`config.mk`:
```
export PLATFORM = asap7
export DESIGN_NAME = peri_bus_arbiter
export DESIGN_NICKNAME = d
export VERILOG_FILES = /design/src/rtl/peri_bus_arbiter.sv
export SDC_FILE = /design/constraint.sdc
export NUM_CORES = 1
export LEC_CHECK = 0
export BUFFER_PORTS_ARGS = -buffer_cell BUFx3_ASAP7_75t_R
export CORE_MARGIN = 1.5
export CORE_UTILIZATION = 29
export CORNER = BC
export DETAILED_ROUTE_END_ITERATION = 16
export PLACE_DENSITY = 0.57
export SLEW_MARGIN = 20
export SYNTH_ARGS = -nofsm -noshare
export SYNTH_HDL_FRONTEND = slang
export SYNTH_SLANG_ARGS = --single-unit
```
`constraint.sdc`:
```
# times in ps, capacitances in fF
create_clock -name i_clk -period 300 [get_ports i_clk]
set_clock_uncertainty 20 [all_clocks]
set_input_delay 30 -clock i_clk [delete_from_list [all_inputs] [get_ports i_clk]]
set_output_delay 30 -clock i_clk [all_outputs]
set_load 0.5 [all_outputs]
```
`src/rtl/peri_bus_arbiter.sv`:
```
// Round-robin arbiter granting NUM_REQ requesters one at a time onto a single peripheral bus.
// Latency: strobe one cycle after the request is seen in IDLE; completion L+2 cycles issue-to-issue.
// Backpressure: requests are held until the matching o_req_ready pulse; bus stalls are bounded by TIMEOUT.
//
// Ports:
//   i_clk, i_rst_n                  clock, asynchronous active-low reset
//   i_req_rden/wren/addr/wdata/wstrb per-requester command (slice i at [W*i +: W])
//   o_req_gnt, o_req_ready          one-hot single-cycle pulses: accepted / complete
//   o_req_rdata                     read data, valid while any o_req_ready bit is high
//   o_bus_rden/wren                 single-cycle command strobes to the peripheral bus
//   o_bus_addr/wdata/wstrb          command fields, stable for the whole transaction
//   i_bus_ready, i_bus_rdata        bus completion and its read data
//   o_timeout_err, o_err_id         forced-completion pulse and sticky offending requester index
module peri_bus_arbiter #(
    parameter int NUM_REQ = 4,
    parameter int TIMEOUT = 255
) (
    input  logic                    i_clk,
    input  logic                    i_rst_n,
    input  logic [NUM_REQ-1:0]      i_req_rden,
    input  logic [NUM_REQ-1:0]      i_req_wren,
    input  logic [NUM_REQ*32-1:0]   i_req_addr,
    input  logic [NUM_REQ*32-1:0]   i_req_wdata,
    input  logic [NUM_REQ*4-1:0]    i_req_wstrb,
    output logic [NUM_REQ-1:0]      o_req_gnt,
    output logic [NUM_REQ-1:0]      o_req_ready,
    output logic [31:0]             o_req_rdata,
    output logic                    o_bus_rden,
    output logic                    o_bus_wren,
    output logic [31:0]             o_bus_addr,
    output logic [31:0]             o_bus_wdata,
    output logic [3:0]              o_bus_wstrb,
    input  logic                    i_bus_ready,
    input  logic [31:0]             i_bus_rdata,
    output logic                    o_timeout_err,
    output logic [2:0]              o_err_id
);

    typedef enum logic [1:0] {
        ST_IDLE = 2'd0,
        ST_WAIT = 2'd1,
        ST_RESP = 2'd2
    } state_t;

    localparam logic [15:0]        CNT_LAST  = 16'(TIMEOUT - 1);
    localparam logic [2:0]         LAST_INIT = 3'(NUM_REQ - 1);
    localparam logic [NUM_REQ-1:0] REQ_ONE   = {{(NUM_REQ-1){1'b0}}, 1'b1};

    state_t             state;
    state_t             state_nxt;
    // Index of the most recent grant; doubles as the owner of the in-flight transaction.
    logic [2:0]         last_winner;
    logic [15:0]        wait_cnt;
    logic [NUM_REQ-1:0] req_act;
    logic               win_vld;
    logic [2:0]         win_idx;
    logic [31:0]        sel_addr;
    logic [31:0]        sel_wdata;
    logic [3:0]         sel_wstrb;
    logic               sel_rden;
    logic               sel_wren;
    logic               tmo_hit;

    assign req_act = i_req_rden | i_req_wren;
    assign tmo_hit = (wait_cnt == CNT_LAST);

    // Circular search starting just after the last winner: distance k=1 is the
    // highest priority, k=NUM_REQ (the last winner itself) the lowest.
    always_comb begin : pick_winner
        win_vld = 1'b0;
        win_idx = '0;
        for (int k = 1; k <= NUM_REQ; k++) begin
            for (int i = 0; i < NUM_REQ; i++) begin
                if (!win_vld && req_act[i] &&
                    ((int'(last_winner) + k == i) || (int'(last_winner) + k == i + NUM_REQ))) begin
                    win_vld = 1'b1;
                    win_idx = 3'(i);
                end
            end
        end
    end

    always_comb begin : sel_fields
        sel_addr  = '0;
        sel_wdata = '0;
        sel_wstrb = '0;
        sel_rden  = 1'b0;
        sel_wren  = 1'b0;
        for (int i = 0; i < NUM_REQ; i++) begin
            if (win_idx == 3'(i)) begin
                sel_addr  = i_req_addr[32*i +: 32];
                sel_wdata = i_req_wdata[32*i +: 32];
                sel_wstrb = i_req_wstrb[4*i +: 4];
                sel_rden  = i_req_rden[i];
                sel_wren  = i_req_wren[i];
            end
        end
    end

    always_ff @(posedge i_clk or negedge i_rst_n) begin : state_reg
        if (!i_rst_n) begin
            state <= ST_IDLE;
        end else begin
            state <= state_nxt;
        end
    end

    always_comb begin : next_state
        state_nxt = state;
        case (state)
            ST_IDLE: if (win_vld) state_nxt = ST_WAIT;
            ST_WAIT: if (i_bus_ready || tmo_hit) state_nxt = ST_RESP;
            ST_RESP: state_nxt = ST_IDLE;
            default: state_nxt = ST_IDLE;
        endcase
    end

    always_ff @(posedge i_clk or negedge i_rst_n) begin : datapath
        if (!i_rst_n) begin
            last_winner   <= LAST_INIT;
            wait_cnt      <= '0;
            o_req_gnt     <= '0;
            o_req_ready   <= '0;
            o_req_rdata   <= '0;
            o_bus_rden    <= 1'b0;
            o_bus_wren    <= 1'b0;
            o_bus_addr    <= '0;
            o_bus_wdata   <= '0;
            o_bus_wstrb   <= '0;
            o_timeout_err <= 1'b0;
            o_err_id      <= '0;
        end else begin
            // Strobes and grant are single-cycle: they fall on the edge after issue.
            o_req_gnt  <= '0;
            o_bus_rden <= 1'b0;
            o_bus_wren <= 1'b0;
            case (state)
                ST_IDLE: begin
                    if (win_vld) begin
                        last_winner <= win_idx;
                        wait_cnt    <= '0;
                        o_bus_addr  <= sel_addr;
                        o_bus_wdata <= sel_wdata;
                        o_bus_wstrb <= sel_wstrb;
                        o_bus_wren  <= sel_wren;
                        // A requester raising both strobes is treated as a write.
                        o_bus_rden  <= sel_rden & ~sel_wren;
                        o_req_gnt   <= REQ_ONE << win_idx;
                    end
                end
                ST_WAIT: begin
                    // A real completion on the timeout edge wins over the forced one.
                    if (i_bus_ready) begin
                        o_req_ready <= REQ_ONE << last_winner;
                        o_req_rdata <= i_bus_rdata;
                    end else if (tmo_hit) begin
                        o_req_ready   <= REQ_ONE << last_winner;
                        o_req_rdata   <= '0;
                        o_timeout_err <= 1'b1;
                        o_err_id      <= last_winner;
                    end else begin
                        wait_cnt <= wait_cnt + 16'd1;
                    end
                end
                ST_RESP: begin
                    o_req_ready   <= '0;
                    o_timeout_err <= 1'b0;
                end
                default: ;
            endcase
        end
    end

endmodule

```
==> results of run 1 <==
-- what timing repair did --
action                                 4_1_cts  5_1_grt
endpoints found under the hold margin      146      104
hold buffers                               284      338
setup endpoints to repair                    0        0
-- power by group through the flow --
| stage | clock (mW) | combinational, mW | sequential [mW] |
|---|---|---|---|
| floorplan | 0 | 1.64 | 1.18 |
| global placement | 0 | 2.40 | 1.20 |
| detailed placement | 0 | 2.41 | 1.20 |
| CTS | 0.697 | 2.90 | 1.19 |
| global route | 0.722 | 3.45 | 1.21 |
| finish | 0.691 | 3.32 | 1.19 |
-- path summary, 6_finish.rpt --
path	startpoint	end	slack, ps
setup / recovery	last_winner[1]	o_bus_addr[29]	5
hold / removal	i_req_wdata[58]	o_bus_wdata[26]	-8
setup reg to reg	last_winner[1]	o_bus_addr[29]	5
hold reg to reg	o_timeout_err	o_timeout_err	18
max in group asynchronous	i_rst_n	last_winner[1]	156
min in group asynchronous	i_rst_n	o_err_id[0]	4
-- critical path: cells and delay by family, from the launching register on --
family	cells	cell delay, ps
compound gates	4	86
buf+inv	4	74
flops	1	69
-- synth_stat cells, drive strengths merged --
| library cell | n | area share [%] |
|---|---|---|
| AO31 | 1 | 0.22 |
| OA21 | 9 | 0.86 |
| OR2 | 10 | 0.81 |
| OR5 | 3 | 0.33 |
| AOI21 | 4 | 0.43 |
| AOI211 | 8 | 1.3 |
| OA211 | 7 | 0.76 |
| NAND2 | 9 | 0.73 |
| OR4 | 7 | 0.67 |
| OAI22 | 1 | 0.14 |
| TIEHI | 1 | 0.041 |
| AO22 | 2 | 0.24 |
| AND4 | 10 | 0.95 |
| AO32 | 33 | 3.6 |
| OA31 | 2 | 0.41 |
| AND3 | 4 | 0.33 |
| AO222 | 68 | 11 |
| BUF | 63 | 4.5 |
| TIELO | 1 | 0.041 |
| NOR2 | 13 | 1.1 |
| INV | 133 | 5.4 |
| AND2 | 11 | 0.90 |
| OA33 | 1 | 0.14 |
| OA222 | 1 | 0.16 |
| AO21 | 85 | 6.9 |
| NOR3 | 3 | 0.45 |
| OA22 | 69 | 9.4 |
| OR3 | 6 | 0.49 |
| OAI21 | 6 | 0.65 |
| DFFASRHQN | 133 | 47 |
-- cell families (layout without fill, tap and decap cells) --
group                  count (synthesis)  after routing  share of synthesized area, %
buffers and inverters                196           1242                         9.957
other                                  2            134                       0.08150
and+or+nand+nor                       76             76                         6.710
AOI/OAI and AO/OA                    297            297                         36.28
DFF                                  133            133                         46.97
-- cell usage in the layout (no fill, tap or decap), types with 4 or more instances in the layout --
| cell type | instances |
|---|---|
| OAI21x1 | 6 |
| INVx1 | 133 |
| OR2x2 | 10 |
| NOR2x1 | 13 |
| OR3x1 | 6 |
| BUFx2 | 622 |
| OA21x2 | 9 |
| AO222x2 | 68 |
| OA22x2 | 69 |
| BUFx10 | 16 |
| OR4x1 | 7 |
| DFFASRHQNx1 | 133 |
| OA211x2 | 7 |
| BUFx3 | 444 |
| AOI211x1 | 8 |
| NAND2x1 | 9 |
| AOI21x1 | 4 |
| AO32x1 | 33 |
| TIEHIx1 | 133 |
| INVx5 | 9 |
| AO21x1 | 85 |
| AND3x1 | 4 |
| AND2x2 | 11 |
| BUFx6f | 11 |
| AND4x1 | 10 |
-- metal layers --
layer / share of wire, % / wire [um] / global-route usage (%) / up-vias
M7: 0 / 0 / 0 / -
M6: 0.042 / 2 / 0 / 0
M5: 8.1 / 391 / 6.044 / 2
M4: 15 / 710 / 6.441 / 315
M3: 46 / 2193 / 18.62 / 1192
M2: 31 / 1501 / 20.59 / 7077
M1: - / - / - / 4840
-- final cells by class --
class / count / area [um2] / area share (%)
multi-input cells: 373 / 46.15 / 22.70
tie cells: 134 / 5.861 / 2.884
flip-flops and latches: 133 / 50.42 / 24.80
well taps: 140 / 4.082 / 2.008
clock inverters: 14 / 1.604 / 0.7890
repair buffers: 1077 / 85.79 / 42.21
inverters: 133 / 5.817 / 2.862
clock buffers: 18 / 3.543 / 1.743
==> results.tsv, run 1 <==
metric	value	unit
status	complete, but fails checks	
failing checks	hold timing	
drt first pass iters	4	
Hold Violations, Final	54	
slew at the pin with the worst max-slew slack	164.8	ps
total wire length	4.800	mm
fraction of layout cells with a size suffix above 1	68.44	%
Sw Ratio	33.55	%
share of the yosys chip area belonging to registers	46.97	%
worst path cell trace	BUFx3 > OA211x2 > AOI211x1 > BUFx6f > AO222x2 > BUFx2 > OA22x2 > BUFx2	
syn_area_per_cell	0.1525	um2
Vias	13430	
area grow syn2layout	89.36	%
io pins	429	
Clock Latency Late Sink	63	ps
Cell Count, Final, Fillers Out	2022	
Leak	104.7	nW
Finished Core Util	55.94	%
clock-pin slew of the registers on the worst-case setup and hold paths	13	ps
dpl cells	1368	
Hold Worst Slack	-7.858	ps
synthesized flop and latch total	133	
n_diodes	0	
vias per cell	6.640	
core area	363.3	um2
Worst slew margin	48.49	%
Max Root-Sink Buffers	2	
PwrDens	25570	nW/um2
dpl hpwl	3.281	mm
RSZ-0062 raised after global routing	no	
Final ANT Viol Nets	0	
Tcrit/Tclk final	98.36	%
CTS Sinks	133	
Comb pwr share	63.8	%
slowest stage delay, CP	69	ps
# setup viols final	0	
Final Power	5.198	mW
f_max	3389	MHz
clock share of power	13.3	%
number of post-CTS setup repair buffers	0	
Hold Crit Class	input port to register	
CP most frequent cell	BUFx2	
WS Path Type	register to register	
Starting Density	29.54	%
Top Registers	o_bus_addr x32, o_bus_wdata x32, o_req_rdata x32	
Post-Syn Area	107.3	um2
largest net degree at the start of global routing	78	
max-slew violations	0	
Peak VDD IR	7.355	mV
total gr overflow	0	
die width	22.24	um
cell internal pwr	3.454	mW
gpl congestion	0.6062	
final worst setup slack	4.930	ps
CP startpoint kind	register	
CP max FO	37	
per-cell routed wire length	2.374	um
CTS root buf	BUFx4	
CTS tree	built	
htree depth	4	
die area	494.5	um2
first-pass GRT wire length	6.466	mm
Sequential Power Share	22.9	%
Synth cell types	32	
Total Routing Usage GR	10.39	%
drt first-iter violations	358	
final instance area	203.3	um2
Post-Syn Instances	704	
Buffers on Ports	427	
max-cap viol count	0	
Tmin final	295.1	ps
Post-DP Area	152.8	um2
Worst EP required	329	ps
sw power	1.744	mW
reg2reg path depth	8	
YS warnings	1	
Setup crit end kind	register	
CTS buffer count	17	
final net count	2184	
Cell Rows	70	
WP data arrival	324	ps
Resized Gates After CTS	0	
dpl ws	36.18	ps
fillers	1753	
Die Span Y	22.24	um
Post-route DRC	0	
setup_tns	0	ps
vias in the first global route	11060	
slowest CP cell	DFFASRHQNx1	
Hold Path Stages	4	
Power figures use the tool's default switching activity.
==> run 2, diff against run 1 <==
- ABC_AREA: not set -> 1
- PLACE_DENSITY: 0.57 -> 0.54
==> results.tsv, run 2 <==
metric	value	unit	change
Top Metal Used	M5		
Tcrit/Tclk final	113.8	%	+15 points
fillers	2325		+33%
reg-to-reg startpoint	last_winner[1]		
htree depth	4		unchanged
DR WL M4	834	um	+17%
Top Registers	o_bus_addr x32, o_bus_wdata x32, o_req_rdata x32		
Hold Violations, Final	6		-89%
Synth cell types	35		+9.4%
vias in the first global route	14140		+28%
CP startpoint kind	register		
Storage cell area	50.42	um2	unchanged
failing checks	hold timing, setup timing		
max-cap viol count	0		unchanged
CTS tree	built		
Starting Density	29.45	%	-0.097 points
reg2reg path depth	15		+7
total wire length	5.893	mm	+23%
WL M2	1.963	mm	+31%
Sequential Power Share	14.5	%	-8.4 points
leading area contributor after synthesis	DFFASRHQNx1		
drt first-iter violations	167		-53%
Post-synth top cells	INVx1 (225), NAND2x1 (164), DFFASRHQNx1 (133)		
RSZ-0062 raised after global routing	yes		
Main synth FF type	DFFASRHQNx1		
n_diodes	0		unchanged
Hold Worst Slack	-0.8994	ps	+6.958 ps
Total Routing Usage GR	9.648	%	-0.74 points
share of the yosys chip area belonging to registers	34.59	%	-12 points
synthesized flop and latch total	133		unchanged
max-slew violations	0		unchanged
die area	646.0	um2	+31%
Hold Crit Class	input port to register		
io pins	429		unchanged
Hold Path Stages	7		+3
Comb pwr share	74.6	%	+11 points
Leak	161.3	nW	+54%
critical path startpoint	last_winner[1]		
f_max	2930	MHz	-14%
FF-to-FF setup slack	-41	ps	-46 ps
clock share of power	10.9	%	-2.4 points
dpl hpwl	4.017	mm	+22%
core area	495.0	um2	+36%
Yosys top cell area share	34.59	%	-12 points
Hold Path End	o_bus_addr[25]		
Max Root-Sink Buffers	2		unchanged
sw power	3.899	mW	+120%
ranking of synthesized cells by area	DFFASRHQNx1 (35%), NAND2x1 (9.8%), NAND3x1 (8.8%)		
clock-pin slew of the registers on the worst-case setup and hold paths	10	ps	-3 ps
largest net degree at the start of global routing	39		-50%
WP data arrival	363	ps	+39 ps
Peak VDD IR	11.74	mV	+60%
Post-route DRC	0		unchanged
WS Path Type	register to register		
async set or reset register ratio after synthesis	100.0	%	unchanged
Buffers on Ports	427		unchanged
gpl congestion	0.5779		-4.7%
Finished Core Util	55.05	%	-0.89 points
syn_area_per_cell	0.1236	um2	-19%
Clock Latency Late Sink	65	ps	+2 ps
total gr overflow	0		unchanged
CTS buffer count	17		unchanged
CP max FO	35		-5.4%
Tmin final	341.3	ps	+46.27 ps
Post-Syn Instances	1179		+67%
HP Start	i_req_addr[121]		
cell internal pwr	4.728	mW	+37%
FF-to-FF End	o_bus_wdata[4]		
area of the multi-input gates	82.03	um2	+78%
Sw Ratio	45.19	%	+12 points
Cell Rows	82		+17%
Worst slew margin	59.62	%	+11 points
PwrDens	31660	nW/um2	+24%
area grow syn2layout	86.95	%	
# setup viols final	90		+90
dpl cells	1938		+42%
die width	25.42	um	+14%
slew at the pin with the worst max-slew slack	129.2	ps	-35.59 ps
drt first pass iters	4		unchanged
most frequent cells in the layout	BUFx2 (802), BUFx3 (492), INVx1 (224)		
YS warnings	1		unchanged
Cell Count, Final, Fillers Out	2796		+38%
CTS Sinks	133		unchanged
per-cell routed wire length	2.108	um	-11%
Vias	16700		+24%
Setup crit end kind	register		
Die Span Y	25.42	um	+14%
top-count cell post-synth	INVx1		
CTS root buf	BUFx8		
first-pass GRT wire length	7.788	mm	+20%
Post-Syn Area	145.7	um2	+36%
final net count	2934		+34%
status	complete, but fails checks		
Final ANT Viol Nets	0		unchanged
vias per cell	5.972		-10%
M3 wire length	2.811	mm	+28%
most common cell after layout, fill and taps aside	BUFx2		
fraction of layout cells with a size suffix above 1	59.99	%	-8.4 points
Worst EP required	322	ps	-7 ps
Final Power	8.626	mW	+66%
final worst setup slack	-41.34	ps	-46.27 ps
run 2: worst max-delay path by stage:
stage,slack (ps),depth (start not counted),to
detailed placement,-32,18,o_bus_wdata[27]
global placement,-34,18,o_bus_wdata[27]
global route,-55,15,o_bus_wdata[5]
CTS,-27,18,o_bus_wdata[27]
floorplan,-19,15,o_bus_wdata[1]
finish,-41,15,o_bus_wdata[4]
run 2: area by class of cell:
type	instances	share of cell area (%)
clock buffer	20	2.124
sequential	133	18.50
multi-input combinational	746	30.10
tie	134	2.151
timing repair inverter	1	0.02140
clock inverter	12	0.4976
tap	164	1.755
timing repair buffer	1357	41.10
inverter	229	3.740
run 2: layer usage:
| layer | vias to the layer above | GRT usage, % |
|---|---|---|
| M7 | - | 0.1128 |
| M3 | 1280 | 17.95 |
| M4 | 245 | 5.275 |
| M5 | 0 | 3.698 |
| M6 | 0 | 0 |
| M2 | 8751 | 20.63 |
| M1 | 6423 | - |
run 2: kinds of logic after synthesis:
group                  count (synthesis)  synth area share [%]
AO/OA/AOI/OAI                        207                 16.03
flip-flops                           133                 34.59
other                                  2               0.06002
AND/OR/NAND/NOR                      535                 37.78
XOR/XNOR                               4                0.4402
buffers and inverters                298                 11.10
run 2: power by group through the flow:
stage / clock network, mW / registers, mW / logic [mW]
5_1_grt: 0.976 / 1.27 / 6.71
3_5_place_dp: 0 / 1.25 / 5.52
3_3_place_gp: 0 / 1.25 / 5.51
2_1_floorplan: 0 / 1.23 / 4.16
6_report: 0.939 / 1.25 / 6.44
4_1_cts: 0.952 / 1.24 / 6.11
run 2: per-stage QoR:
| stage | TNS, ps | area, um2 | setup slack (ps) |
|---|---|---|---|
| 6_report | -2203 | 272.5 | -41.34 |
| 5_1_grt | -3287 | 272.5 | -55.14 |
| 4_1_cts | -2026 | 240.6 | -27.15 |
| 3_5_place_dp | -2096 | 199.8 | -32.20 |
| 3_3_place_gp | -2112 | 199.8 | -33.84 |
| 2_1_floorplan | -1284 | 153.6 | -19.15 |
run 2: timing repair:
| item | 4_1_cts | 5_1_grt |
|---|---|---|
| pin swaps | 27 | 16 |
| resized for setup | 52 | 36 |
| endpoints found under the hold margin | 138 | 102 |
| endpoints found under the setup margin | 88 | 92 |
| cloned | 4 | 3 |
| setup buffers | 16 | 4 |
| hold buffers | 398 | 403 |
run 2: worst max-delay path, cell delays in order (launching register included):
cell and delay (ps):
DFFASRHQNx1 41, BUFx6f 19, BUFx6f 14, NAND2x2 11, NOR2x2 11, NOR2x2 10
NAND2x2 10, NOR3x2 12, NOR2x2 18, NAND3x2 18, NOR2x2 16, NAND2x1 17
NAND2x2 19, BUFx12f 20, AND2x2 31, AOI21x1 9
==> run 3, diff against run 2 <==
- CORE_UTILIZATION: 29 -> 50
- PLACE_DENSITY: 0.54 -> 0.82
==> results.tsv, run 3 (synthesized netlist as in run 2, its figures left out) <==
metric	value	unit	change
status	complete, but fails checks		
failing checks	hold timing, setup timing		
Die Span Y	20.07	um	-21%
io pins	429		unchanged
Peak VDD IR	17.81	mV	+52%
total wire length	8.669	mm	+47%
Tmin final	357.6	ps	+16.25 ps
Cell Rows	62		-24%
gpl congestion	0.6207		+7.4%
htree depth	4		unchanged
f_max	2796	MHz	-4.5%
CTS tree	built		
total gr overflow	0		unchanged
# setup viols final	93		+3.3%
final worst setup slack	-57.60	ps	-16.25 ps
drt first-iter violations	504		+200%
FF-to-FF End	o_bus_wdata[31]		
CTS root buf	BUFx4		
CP max FO	42		+20%
vias per cell	7.312		+22%
Setup crit end kind	register		
Post-route DRC	0		unchanged
reg2reg path depth	14		-1
Max Root-Sink Buffers	2		unchanged
Worst slew margin	45.81	%	-14 points
Vias	20670		+24%
final instance area	275.0	um2	+0.93%
CP startpoint kind	register		
Clock Latency Late Sink	66	ps	about the same
vias in the first global route	15120		+6.9%
first-pass GRT wire length	8.557	mm	+9.9%
Hold Path End	o_bus_addr[14]		
WP data arrival	387	ps	+23 ps
FF-to-FF setup slack	-58	ps	-16 ps
CTS Sinks	133		unchanged
max-slew violations	0		unchanged
Hold Violations, Final	1		-5
Top Registers	o_bus_addr x32, o_bus_wdata x32, o_req_rdata x32		
Buffers on Ports	427		unchanged
core area	284.7	um2	-42%
most frequent cells in the layout	BUFx2 (866), BUFx3 (502), INVx1 (224)		
RSZ-0062 raised after global routing	yes		
Hold Path Stages	7		unchanged
Leak	162.5	nW	+0.76%
Total Routing Usage GR	16.90	%	+7.3 points
n_diodes	0		unchanged
area grow syn2layout	88.70	%	
reg-to-reg startpoint	last_winner[0]		
final net count	3005		+2.4%
Post-DP Area	198.6	um2	-0.58%
Worst EP required	329	ps	+7 ps
fillers	448		-81%
HP Start	i_req_addr[110]		
PwrDens	32980	nW/um2	+4.2%
Final ANT Viol Nets	0		unchanged
per-cell routed wire length	3.067	um	+45%
drt first pass iters	6		+2
WS Path Type	register to register		
Tcrit/Tclk final	119.2	%	+5.4 points
fraction of layout cells with a size suffix above 1	61.04	%	+1.1 points
die area	402.9	um2	-38%
clock-pin slew of the registers on the worst-case setup and hold paths	15	ps	+5 ps
most common cell after layout, fill and taps aside	BUFx2		
die width	20.07	um	-21%
largest net degree at the start of global routing	43		+10%
Hold Worst Slack	-0.3226	ps	+0.5768 ps
dpl hpwl	3.714	mm	-7.6%
max-cap viol count	0		unchanged
CTS buffer count	17		unchanged
slew at the pin with the worst max-slew slack	173.4	ps	+44.18 ps
Starting Density	51.18	%	+22 points
Hold Crit Class	input port to register		
[run 3: changes by cell type in the layout (fill, tap and decap cells not counted), sizes merged]
| cell | delta |
|---|---|
| BUF | +74 |
| CKINVDC | +1 |
| INV | -4 |
[run 3: worst max-delay path: stages, from the launching register on]
cell and delay (ps):
DFFASRHQNx1 44, BUFx6f 18, AND2x2 18, NAND2x1 8, NAND2x1 16, NOR2x1 12
NAND3x1 20, NOR2x2 20, NAND3x2 20, NOR2x2 15, NAND2x1 15, NAND2x2 17
BUFx10 27, AND2x2 32, AOI21x1 12
[run 3: layout make-up]
| cell class | count | area, um2 | share of cell area [%] |
|---|---|---|---|
| inverter | 229 | 10.19 | 3.706 |
| timing repair buffer | 1429 | 117.8 | 42.84 |
| sequential | 133 | 50.42 | 18.33 |
| tap | 124 | 3.616 | 1.315 |
| clock buffer | 22 | 4.097 | 1.490 |
| tie | 134 | 5.861 | 2.131 |
| clock inverter | 10 | 1.458 | 0.5302 |
| multi-input combinational | 746 | 81.56 | 29.66 |
[run 3: how the worst max path moves through the flow]
stage	depth (start not counted)	start	end	slack, ps
6_report	14	last_winner[0]	o_bus_wdata[31]	-58
3_3_place_gp	19	last_winner[1]	o_bus_wdata[3]	-25
4_1_cts	16	last_winner[0]	o_bus_addr[3]	-30
3_5_place_dp	15	last_winner[0]	o_bus_wstrb[2]	-30
5_1_grt	15	last_winner[1]	o_bus_wdata[31]	-69
2_1_floorplan	15	last_winner[0]	o_bus_wdata[1]	-19
[run 3: repair_timing]
action,in CTS,in global routing
gates cloned,6,3
setup buffers,15,11
pin swaps,39,38
gates resized for setup,49,23
hold buffers,392,472
endpoints found under the hold margin,150,102
setup endpoints to repair,89,92
[run 3: through the flow]
stage | worst slack (ps) | total power, mW | cells | util [%] | TNS, ps
2_1_floorplan | -19.15 | 5.391 | 1311 | - | -1284
3_3_place_gp | -24.92 | 6.683 | 1898 | 69.75 | -1462
4_1_cts | -29.63 | 8.146 | 2343 | 83.52 | -1946
6_report | -57.60 | 9.070 | 2827 | 96.58 | -4188
3_5_place_dp | -29.80 | 6.739 | 1898 | 69.75 | -1865
5_1_grt | -69.11 | 9.143 | 2827 | 96.58 | -4914
[run 3: power breakdown]
part	leakage [nW]	total, mW	internal [mW]	switching (mW)
Sequential	15.4	1.30	1.10	0.201
Combinational	143	7.03	3.20	3.83
Clock	4.67	0.738	0.403	0.336
[run 3: routing by layer]
metal	global-route usage, %	wire [um]	share of wire [%]
M2	33.02	1906	22
M3	35.09	4230	49
M4	7.476	1546	18
M5	7.176	929	11
M6	0	12	0.14
M7	0	44	0.51
